===== src/rtl/piece_ctrl.sv =====
// piece_ctrl - active-piece sequencer for the Tetris datapath.
//
// Holds the falling piece (type, rotation, position) and validates every
// spawn, shift, rotate and gravity step against the playfield. Each
// candidate position is checked by a 4-row collision pass: one board row
// address per cycle, read data folded into a collision flag as it returns.
// Pieces that cannot fall further are handed to the board writer through
// lock_valid/lock_ack.
//
// Optional feature macro: PIECE_CTRL_HARD_DROP_EN
//   defined   : cmd_drop repeats y+1 checks until one fails, then locks
//   undefined : cmd_drop is ignored and the drop loop is not built
//
// Ports
//   clk, rst_n            clock, asynchronous active-low reset
//   start                 spawn first piece from EMPTY
//   next_type[2:0]        type to spawn (7 treated as 0)
//   cmd_left/right/rot    move requests, sampled while cmd_ready
//   cmd_drop              hard drop request (feature macro)
//   grav_tick             gravity step request
//   brd_raddr[4:0]        board row address
//   brd_rdata[W-1:0]      board row, valid one cycle after the address
//   lock_ack              board has absorbed the locked piece
//   cmd_ready             piece active and idle
//   piece_valid           a piece is on the board
//   cur_type/rot/x/y      committed piece (cur_x signed)
//   lock_valid            piece locked, held until lock_ack
//   game_over             sticky, cleared only by reset
module piece_ctrl #(
  parameter int BOARD_W = 10,
  parameter int BOARD_H = 20,
  parameter int SPAWN_X = 3
) (
  input  logic               clk,
  input  logic               rst_n,
  input  logic               start,
  input  logic [2:0]         next_type,
  input  logic               cmd_left,
  input  logic               cmd_right,
  input  logic               cmd_rot,
  input  logic               cmd_drop,
  input  logic               grav_tick,
  output logic [4:0]         brd_raddr,
  input  logic [BOARD_W-1:0] brd_rdata,
  input  logic               lock_ack,
  output logic               cmd_ready,
  output logic               piece_valid,
  output logic [2:0]         cur_type,
  output logic [1:0]         cur_rot,
  output logic signed [4:0]  cur_x,
  output logic [4:0]         cur_y,
  output logic               lock_valid,
  output logic               game_over
);

  typedef enum logic [2:0] {
    S_EMPTY,
    S_ACTIVE,
    S_CHECK,
    S_LOCK,
    S_OVER
`ifdef PIECE_CTRL_HARD_DROP_EN
    ,
    S_DROP
`endif
  } state_t;

  typedef enum logic [2:0] {
    OP_SPAWN, OP_GRAV, OP_DROP, OP_ROT, OP_LEFT, OP_RIGHT
  } op_t;

  // Shape decoder. Nibble k (from the top) is box row k; bit 3 of a nibble
  // is the leftmost box column.
  function automatic logic [15:0] pick4(input logic [1:0] r, input logic [15:0] a,
                                        input logic [15:0] b, input logic [15:0] c,
                                        input logic [15:0] d);
    case (r)
      2'd0:    return a;
      2'd1:    return b;
      2'd2:    return c;
      default: return d;
    endcase
  endfunction

  function automatic logic [3:0] shape_row(input logic [2:0] t, input logic [1:0] r,
                                           input logic [1:0] k);
    logic [15:0] sh;
    case (t)
      3'd1:    sh = pick4(r, 16'h2222, 16'h0F00, 16'h4444, 16'h00F0); // I
      3'd2:    sh = 16'h6600;                                          // O
      3'd3:    sh = pick4(r, 16'h2E00, 16'h4460, 16'h0E80, 16'hC440); // L
      3'd4:    sh = pick4(r, 16'h8E00, 16'h6440, 16'h0E20, 16'h44C0); // J
      3'd5:    sh = pick4(r, 16'h6C00, 16'h4620, 16'h6C00, 16'h4620); // S
      3'd6:    sh = pick4(r, 16'hC600, 16'h2640, 16'hC600, 16'h2640); // Z
      default: sh = pick4(r, 16'hE400, 16'h4C40, 16'h4E00, 16'h4640); // T
    endcase
    return 4'(sh >> (12 - 4 * int'(k)));
  endfunction

  state_t             state, nxt;
  op_t                op, ld_op;
  logic [2:0]         cand_type, ld_type;
  logic [1:0]         cand_rot, ld_rot;
  logic signed [5:0]  cand_x, ld_x;   // 6-bit so x-1 / x+1 never wrap
  logic [5:0]         cand_y, ld_y;
  logic [2:0]         cnt;            // address phase 0..3, decision at 4
  logic               acc;            // collision seen in earlier rows
  logic               pv;
  logic               ld, commit, row_coll, coll;
  logic [2:0]         sp_type;
  logic signed [5:0]  cur_x6;
  logic [1:0]         rot_nxt;

  assign sp_type = (next_type == 3'd7) ? 3'd0 : next_type;
  assign cur_x6  = {cur_x[4], cur_x};

  always_comb begin
    case (cur_type)
      3'd2:       rot_nxt = 2'd0;
      3'd5, 3'd6: rot_nxt = {1'b0, ~cur_rot[0]};
      default:    rot_nxt = cur_rot + 2'd1;
    endcase
  end

`ifndef PIECE_CTRL_HARD_DROP_EN
  logic unused_drop;
  assign unused_drop = cmd_drop;
`endif

  // Row being read: address for row cnt, data returns one cycle later.
  always_comb begin
    int rd_row;
    brd_raddr = '0;
    rd_row    = int'(cand_y) + int'(cnt);
    if (state == S_CHECK && cnt < 3'd4 && rd_row < BOARD_H)
      brd_raddr = 5'(rd_row);
  end

  // Collision of box row cnt-1 against the data returned this cycle.
  // Rows below the board collide on any set cell, so their (ignored)
  // data never matters.
  always_comb begin
    logic [1:0] k;
    logic [3:0] srow;
    int         row_idx;
    int         col;
    row_coll = 1'b0;
    col      = 0;
    k        = 2'(cnt - 3'd1);
    srow     = shape_row(cand_type, cand_rot, k);
    row_idx  = int'(cand_y) + int'(k);
    if (srow != 4'd0 && row_idx > BOARD_H - 1) row_coll = 1'b1;
    for (int b = 0; b < 4; b++) begin
      if (srow[b]) begin
        col = int'(cand_x) + 3 - b;
        if (col < 0 || col > BOARD_W - 1) row_coll = 1'b1;
        else
          for (int c = 0; c < BOARD_W; c++)
            if (col == c && brd_rdata[c]) row_coll = 1'b1;
      end
    end
  end

  assign coll = acc | row_coll;

  always_ff @(posedge clk or negedge rst_n) begin
    if (!rst_n) state <= S_EMPTY;
    else        state <= nxt;
  end

  always_comb begin
    nxt     = state;
    ld      = 1'b0;
    ld_op   = OP_SPAWN;
    ld_type = cur_type;
    ld_rot  = cur_rot;
    ld_x    = cur_x6;
    ld_y    = {1'b0, cur_y};
    commit  = 1'b0;
    case (state)
      S_EMPTY: if (start) begin
        ld = 1'b1; ld_op = OP_SPAWN; ld_type = sp_type;
        ld_rot = 2'd0; ld_x = 6'(SPAWN_X); ld_y = 6'd0;
        nxt = S_CHECK;
      end
      S_ACTIVE: begin
        ld  = 1'b1;
        nxt = S_CHECK;
        if (grav_tick) begin
          ld_op = OP_GRAV; ld_y = {1'b0, cur_y} + 6'd1;
        end
`ifdef PIECE_CTRL_HARD_DROP_EN
        else if (cmd_drop) begin
          ld_op = OP_DROP; ld_y = {1'b0, cur_y} + 6'd1;
        end
`endif
        else if (cmd_rot) begin
          ld_op = OP_ROT; ld_rot = rot_nxt;
        end else if (cmd_left) begin
          ld_op = OP_LEFT; ld_x = cur_x6 - 6'sd1;
        end else if (cmd_right) begin
          ld_op = OP_RIGHT; ld_x = cur_x6 + 6'sd1;
        end else begin
          ld  = 1'b0;
          nxt = S_ACTIVE;
        end
      end
      S_CHECK: if (cnt == 3'd4) begin
        if (!coll) begin
          commit = 1'b1;
          nxt    = S_ACTIVE;
`ifdef PIECE_CTRL_HARD_DROP_EN
          if (op == OP_DROP) nxt = S_DROP;
`endif
        end else begin
          case (op)
            OP_SPAWN:         nxt = S_OVER;
            OP_GRAV, OP_DROP: nxt = S_LOCK;
            default:          nxt = S_ACTIVE;
          endcase
        end
      end
      S_LOCK: if (lock_ack) begin
        ld = 1'b1; ld_op = OP_SPAWN; ld_type = sp_type;
        ld_rot = 2'd0; ld_x = 6'(SPAWN_X); ld_y = 6'd0;
        nxt = S_CHECK;
      end
`ifdef PIECE_CTRL_HARD_DROP_EN
      // One idle cycle between drop rows keeps the 6-cycle cadence.
      S_DROP: begin
        ld = 1'b1; ld_op = OP_DROP; ld_y = {1'b0, cur_y} + 6'd1;
        nxt = S_CHECK;
      end
`endif
      default: nxt = state;
    endcase
  end

  always_ff @(posedge clk or negedge rst_n) begin
    if (!rst_n) begin
      op        <= OP_SPAWN;
      cand_type <= '0;
      cand_rot  <= '0;
      cand_x    <= '0;
      cand_y    <= '0;
      cnt       <= '0;
      acc       <= 1'b0;
      cur_type  <= '0;
      cur_rot   <= '0;
      cur_x     <= '0;
      cur_y     <= '0;
      pv        <= 1'b0;
    end else begin
      if (ld) begin
        op        <= ld_op;
        cand_type <= ld_type;
        cand_rot  <= ld_rot;
        cand_x    <= ld_x;
        cand_y    <= ld_y;
        cnt       <= '0;
        acc       <= 1'b0;
      end else if (state == S_CHECK) begin
        cnt <= cnt + 3'd1;
        if (cnt != 3'd0) acc <= coll;
      end
      if (commit) begin
        cur_type <= cand_type;
        cur_rot  <= cand_rot;
        cur_x    <= cand_x[4:0];
        cur_y    <= cand_y[4:0];
        if (op == OP_SPAWN) pv <= 1'b1;
      end
      if (state == S_LOCK && lock_ack) pv <= 1'b0;
    end
  end

  assign cmd_ready   = (state == S_ACTIVE);
  assign lock_valid  = (state == S_LOCK);
  assign game_over   = (state == S_OVER);
  assign piece_valid = pv;

endmodule


===== config.mk =====
export PLATFORM = ihp-sg13g2
export DESIGN_NAME = piece_ctrl
export DESIGN_NICKNAME = d
export VERILOG_FILES = /design/src/rtl/piece_ctrl.sv
export SDC_FILE = /design/constraint.sdc
export NUM_CORES = 1
export LEC_CHECK = 0
export BUFFER_PORTS_ARGS = -buffer_cell sg13g2_buf_1
export CELL_PAD_IN_SITES_DETAIL_PLACEMENT = 1
export CELL_PAD_IN_SITES_GLOBAL_PLACEMENT = 2
export CORE_UTILIZATION = 39
export DETAILED_ROUTE_END_ITERATION = 16
export PLACE_DENSITY = 0.87
export SLEW_MARGIN = 30
export SYNTH_ARGS = -nofsm -noshare
export SYNTH_HDL_FRONTEND = slang
export SYNTH_SLANG_ARGS = --single-unit

===== constraint.sdc =====
create_clock -name clk -period 2 [get_ports clk]
set_input_delay 0.3 -clock clk [delete_from_list [all_inputs] [get_ports clk]]
set_output_delay 0.3 -clock clk [all_outputs]
set_load 0.01 [all_outputs]

==> results of run 1 <==
## worst paths after layout
path                       slack, ns  cells past startpoint          end
hold reg to reg                 0.30                      2  piece_valid
max in group asynchronous       1.20                      3    cand_x[1]
setup reg to reg                0.16                      9     cur_x[0]
setup / recovery                0.16                      9     cur_x[0]
hold / removal                  0.23                      2  piece_valid
min in group asynchronous       0.41                      1    cand_y[2]
## routing by layer
metal	vias up	routed length [µm]
Metal1	1667	-
Metal2	1494	7610
Metal3	55	5420
Metal4	4	198
Metal5	-	11
## logic make-up (layout without fill, tap and decap cells)
kind of cell / count (synthesis) / count (layout) / share of synthesized area [%]
and+or+nand+nor: 181 / 181 / 24.7
AOI/OAI and AO/OA: 108 / 108 / 17.2
buffers and inverters: 60 / 123 / 11.3
DFF: 43 / 43 / 33.2
muxes: 29 / 29 / 10.0
xor gates and xnor gates: 16 / 16 / 3.66
## cell usage after synthesis
library cell	number
a21o_1	12
a21o_2	1
a21oi_1	35
a221oi_1	8
a22oi_1	11
and2_1	12
and3_1	1
buf_1	14
buf_16	2
buf_2	6
buf_4	13
buf_8	8
dfrbpq_1	43
inv_1	17
mux2_1	19
mux2_2	5
mux4_1	5
nand2_1	31
nand2b_1	18
nand3_1	18
nand4_1	4
nor2_1	36
nor2_2	1
nor2b_1	24
nor2b_2	1
nor3_1	16
nor4_1	6
o21ai_1	41
or2_1	8
or3_1	3
or3_2	1
or4_1	1
xnor2_1	12
xor2_1	4
## where the power goes
part           switching, µW  internal (µW)
Sequential               267           1530
Combinational            927            865
Clock                    202            173
Total                   1400           2570
## sequential cells by signal, summed over array words and instances (netlist names), 3 cells and up
name	flops
cur_type	3
cur_y	5
cand_type	3
op	3
cur_x	5
state	3
cand_y	6
cnt	3
cand_x	6
## area by class of cell
type	instances	area, µm²	share of cell area (%)
Multi-Input combinational cell	334	3530	53.3
Sequential cell	43	2110	31.8
Timing Repair Buffer	92	729	11.0
Clock buffer	9	131	1.97
Inverter	17	92.5	1.40
Clock inverter	5	27.2	0.411
## through the flow
step	cell area, µm²	power (µW)	utilization, %	worst slack, ns	hold slack (ns)
floorplan	6350	3300	-	0.376	0.286
global placement	6440	3520	40.6	0.177	0.279
detailed placement	6440	3590	40.6	0.159	0.290
CTS	6600	3960	41.6	0.121	0.224
global route	6620	4240	41.7	0.0197	0.227
finish	6620	3970	41.7	0.158	0.227
## timing repair
item	CTS	global route
endpoints found under the setup margin	0	5
setup buffers	0	1
endpoints found under the hold margin	0	0
hold buffers	0	0
==> qor.yml, run 1 <==
status: "finished clean"
syn_inst: 437
synth.largest_area_cell: "dfrbpq_1"
fin_crit_sh_pct: 92.1
power.density_nw_per_um2: 600
die_height_um: 163
ios: 46
grt_pass1_vias: 3359
grt_max_degree: 9
first_pass_iters: 5
cts_buffer_depth: 2
area_delta_synth_final_pct: 4.14
antenna_found_initial: 0
cts_tree: "done"
fmax_mhz: 543
cts_resized: 0
numPortBuffers: 44
yosysWarnings: 1
fin_crit_ns: 1.84
use_metal3_pct: 10.1
cp_slowest_cell: "mux4_1"
use_metal4_pct: 0
end_kind: "flip-flop"
clock_sinks: 43
slowest_delay_ns: 0.26
overflow: 0
yosysUniqueCellTypes: 34
slew_headroom_pct: 87.6
rsz0062_at_grt: "no"
core_um2: 15900
worst_ep_required_time_ns: 2.12
syn_area_per_cell_um2: 14.5
wirelength_mm: 13.2
yosysSeqAreaShare_pct: 33.2
initial_core_util_pct: 40.0
skew_ns: 0.00408
final_cells: 500
tightest_slew_ns: 0.311
row_count: 33
syn_nets: 459
cts_root_buf: "buf_4"
dieArea_um2: 26400
drive_above_1_share_pct: 5.40
final_common_cell: "buf_1"
routedWlPerCell_um: 26.5
final.setup.tns_ns: 0
leakage_uw: 0.554
vias_per_cell: 6.44
hp-class: "primary input to flip-flop"
taps: 0
arrival_ns: 1.96
finalHoldViolations: 0
start_kind: "flip-flop"
netlist.area_leader.share_pct: 33.2
crit_family: "multiplexers"
grt_pass1_wl_mm: 21.4
final_cell_mix: "83 x buf_1, 43 x dfrbpq_1, 41 x o21ai_1, 36 x nor2_1, 35 x a21oi_1"
reg2reg_from: "cand_x[1]"
ant_nets: 0
nNetsFinal: 519
busiest_layer: "Metal2"
grtUsageTotal_pct: 6.96
crit_chain: "buf_8 > buf_1 > mux4_1 > a221oi_1 > a21o_1 > nand4_1 > nor2_2 > buf_2 > mux2_2"
routed-via-count: 3220
clk_pin_slew_ns: 0.05
routabilityCongestion: 0.490
drc: 0
crit_fanout: 8
numCtsBuffers: 9
drv_cap: 0
drt_iter0_markers: 195
irDropWorstVdd_uv: 3700
drv_fanout: 0
finalSetupViolCount: 0
use_metal2_pct: 18.7
crit_start: "cand_x[1]"
htreeDepth: 3
drv_slew: 0
fill_cells: 1189
hp-start: "lock_ack"
path_class: "flip-flop to flip-flop"
fp.dieW_um: 163
n_antenna_cell: 0
dp_hpwl_mm: 10.6
synthTopCellsByArea: "dfrbpq_1 33%, o21ai_1 5.9%, mux2_1 5.4%"
clk_latency_ns: 0.23
crit_buf_inv: 3
netlist_area_um2: 6350
ys_seq_elements: 43
dpl.cell_count: 485
Note: power is estimated with default switching activity, not from simulation.
==> run 2, diff against run 1 <==
- CORE_UTILIZATION: 39 -> 30
- PLACE_DENSITY: 0.87 -> 0.7
==> run 2 against run 1 <==
Net effect: clock skew hardly changed; register-to-register slack better by 0.02 ns; non-clock buffer count unchanged; fmax is 1.0% higher; critical path depth unchanged; cell count unchanged; global-route usage decreased by 1.2 points; sequential share of layout area is 0.23 points lower; largest cell class unchanged; highest routed layer is now Metal4.
==> qor.yml, run 2 (synthesis gave the netlist of run 1 again) <==
grt_max_degree: 9  # unchanged
cts_tree: "done"  # unchanged
path_class: "flip-flop to flip-flop"  # unchanged
area_delta_synth_final_pct: 4.91  # was 4.14%
use_metal3_pct: 8.48  # was 10.1%
numCtsBuffers: 9  # unchanged
final_cells: 500  # unchanged
start_kind: "flip-flop"  # unchanged
power.density_nw_per_um2: 621  # was 600 nW/µm²
power.internal_uw: 2710  # was 2570 µW
taps: 0  # unchanged
busiest_layer: "Metal2"  # unchanged
leakage_uw: 0.862  # was 0.554 µW
routabilityCongestion: 0.490  # about the same
first_pass_iters: 4  # was 5
final.setup.tns_ns: 0  # unchanged
multiInputGateArea_um2: 3530  # unchanged
fin_crit_ns: 1.82  # was 1.84 ns
final_common_cell: "buf_1"  # unchanged
arrival_ns: 1.88  # was 1.96 ns
core_um2: 20800  # was 15900 µm²
drc: 0  # unchanged
use_metal4_pct: 0  # unchanged
crit_chain: "buf_4 > mux2_1 > mux4_1 > a221oi_1 > a21o_2 > nand4_1 > nor2_2 > buf_4 > mux2_2"  # was buf_8 > buf_1 > mux4_1 > a221oi_1 > a21o_1 > nand4_1 > nor2_2 > buf_2 > mux2_2
row_count: 38  # was 33
finalHoldViolations: 0  # unchanged
r2r_slack_ns: 0.18  # was 0.16 ns
p_sw_uw: 1420  # was 1400 µW
grt_pass1_wl_mm: 22.2  # was 21.4 mm
drive_above_1_share_pct: 5.00  # was 5.40%
clk_latency_ns: 0.17  # was 0.23 ns
cp_common_cell: "buf_4"
dpl.cell_count: 486  # was 485
n_antenna_cell: 0  # unchanged
grt_pass1_vias: 3322  # was 3359
fmax_mhz: 548  # was 543 MHz
use_metal2_pct: 15.4  # was 18.7%
finalSetupViolCount: 0  # unchanged
seq_area_um2: 2110  # unchanged
slew_headroom_pct: 86.9  # was 87.6%
antenna_found_initial: 0  # unchanged
cts_root_buf: "buf_8"  # was buf_4
htreeDepth: 3  # unchanged
overflow: 0  # unchanged
fin_crit_sh_pct: 91.2  # was 92.1%
routedWlPerCell_um: 27.3  # was 26.5 µm
slowest_delay_ns: 0.24  # was 0.26 ns
p_comb_share_pct: 42.9  # was 45.2%
drv_fanout: 0  # unchanged
drt_iter0_markers: 215  # was 195
hold_slack_ns: 0.290  # was 0.227 ns
netSwitchingFraction_pct: 34.4  # was 35.2%
skew_ns: 0.00434  # was 0.00408 ns
ios: 46  # unchanged
fp.dieW_um: 181  # was 163 µm
cts_buffer_depth: 2  # unchanged
clk_pin_slew_ns: 0.03  # was 0.05 ns
wirelength_mm: 13.6  # was 13.2 mm
cp_slowest_cell: "dfrbpq_1"  # was mux4_1
irDropWorstVdd_uv: 2610  # was 3700 µV
top_regs: "cand_x x6, cand_y x6"  # unchanged
vias_per_cell: 6.39  # was 6.44
end_kind: "flip-flop"  # unchanged
initial_core_util_pct: 30.5  # was 40.0%
drv_cap: 0  # unchanged
dieArea_um2: 32600  # was 26400 µm²
drv_slew: 0  # unchanged
nNetsFinal: 519  # unchanged
rsz0062_at_grt: "no"  # unchanged
numPortBuffers: 44  # unchanged
hp-class: "flip-flop to flip-flop"  # was primary input to flip-flop
power.share.clock_pct: 13.7  # was 9.5%
final_cell_mix: "85 x buf_1, 43 x dfrbpq_1, 41 x o21ai_1, 36 x nor2_1, 35 x a21oi_1"  # was 83 x buf_1, 43 x dfrbpq_1, 41 x o21ai_1, 36 x nor2_1, 35 x a21oi_1
fill_cells: 1564  # was 1189
routed-via-count: 3193  # was 3220
dp_hpwl_mm: 11.1  # was 10.6 mm
clock_sinks: 43  # unchanged
tightest_slew_ns: 0.329  # was 0.311 ns
worst_ep_required_time_ns: 2.06  # was 2.12 ns
crit_fanout: 8  # unchanged
grtUsageTotal_pct: 5.76  # was 6.96%
pwr-share-seq_pct: 43.4  # was 45.4%
die_height_um: 181  # was 163 µm
status: "finished clean"  # unchanged
ant_nets: 0  # unchanged
-- run 2: stage by stage --
step	util (%)	setup WS [ns]	power, µW	cell area (µm²)
finish	32.0	0.177	4140	6660
global route	32.0	0.0146	4440	6660
CTS	32.0	0.138	4170	6660
detailed placement	30.8	0.145	3590	6420
global placement	30.8	0.155	3550	6420
floorplan	-	0.376	3300	6350
-- run 2: power groups by stage --
stage	Sequential (µW)	Combinational, µW	Clock (µW)
5_1_grt	1850	1980	614
3_3_place_gp	1810	1740	0
3_5_place_dp	1820	1770	0
4_1_cts	1810	1780	579
2_1_floorplan	1680	1630	0
6_report	1800	1770	567
-- run 2: timing repair --
item | in CTS | in global routing
gates resized for setup | 0 | 1
setup buffers | 0 | 0
setup endpoints to repair | 0 | 3
hold buffers | 0 | 0
-- run 2: final timing paths --
check                                    to  cells after the start   startpoint
worst max-delay path               cur_x[0]                      9    cand_x[1]
min in group asynchronous          state[2]                      1        rst_n
max in group asynchronous          cur_x[4]                      3        rst_n
worst max register to register     cur_x[0]                      9    cand_x[1]
worst min-delay path            piece_valid                      2  piece_valid
worst min register to register  piece_valid                      2  piece_valid
-- run 2: routing by layer --
metal / share of wire [%] / routed length [µm]
Metal2: 56 / 7680
Metal3: 43 / 5820
Metal4: 1.0 / 136
Metal5: 0 / 0
-- run 2: worst max-delay path: cells and delay by family, from the launching register on --
family	cells	cell delay, ns
buf+inv	2	0.32
mux	3	0.57
compound gates	2	0.28
flops	1	0.24
simple gates	2	0.28
-- run 2: area by class of cell --
class | count | share of cell area (%)
Multi-Input combinational cell | 334 | 53.0
Sequential cell | 43 | 31.6
Timing Repair Buffer | 92 | 10.5
Clock buffer | 9 | 3.19
Inverter | 17 | 1.39
Clock inverter | 5 | 0.408
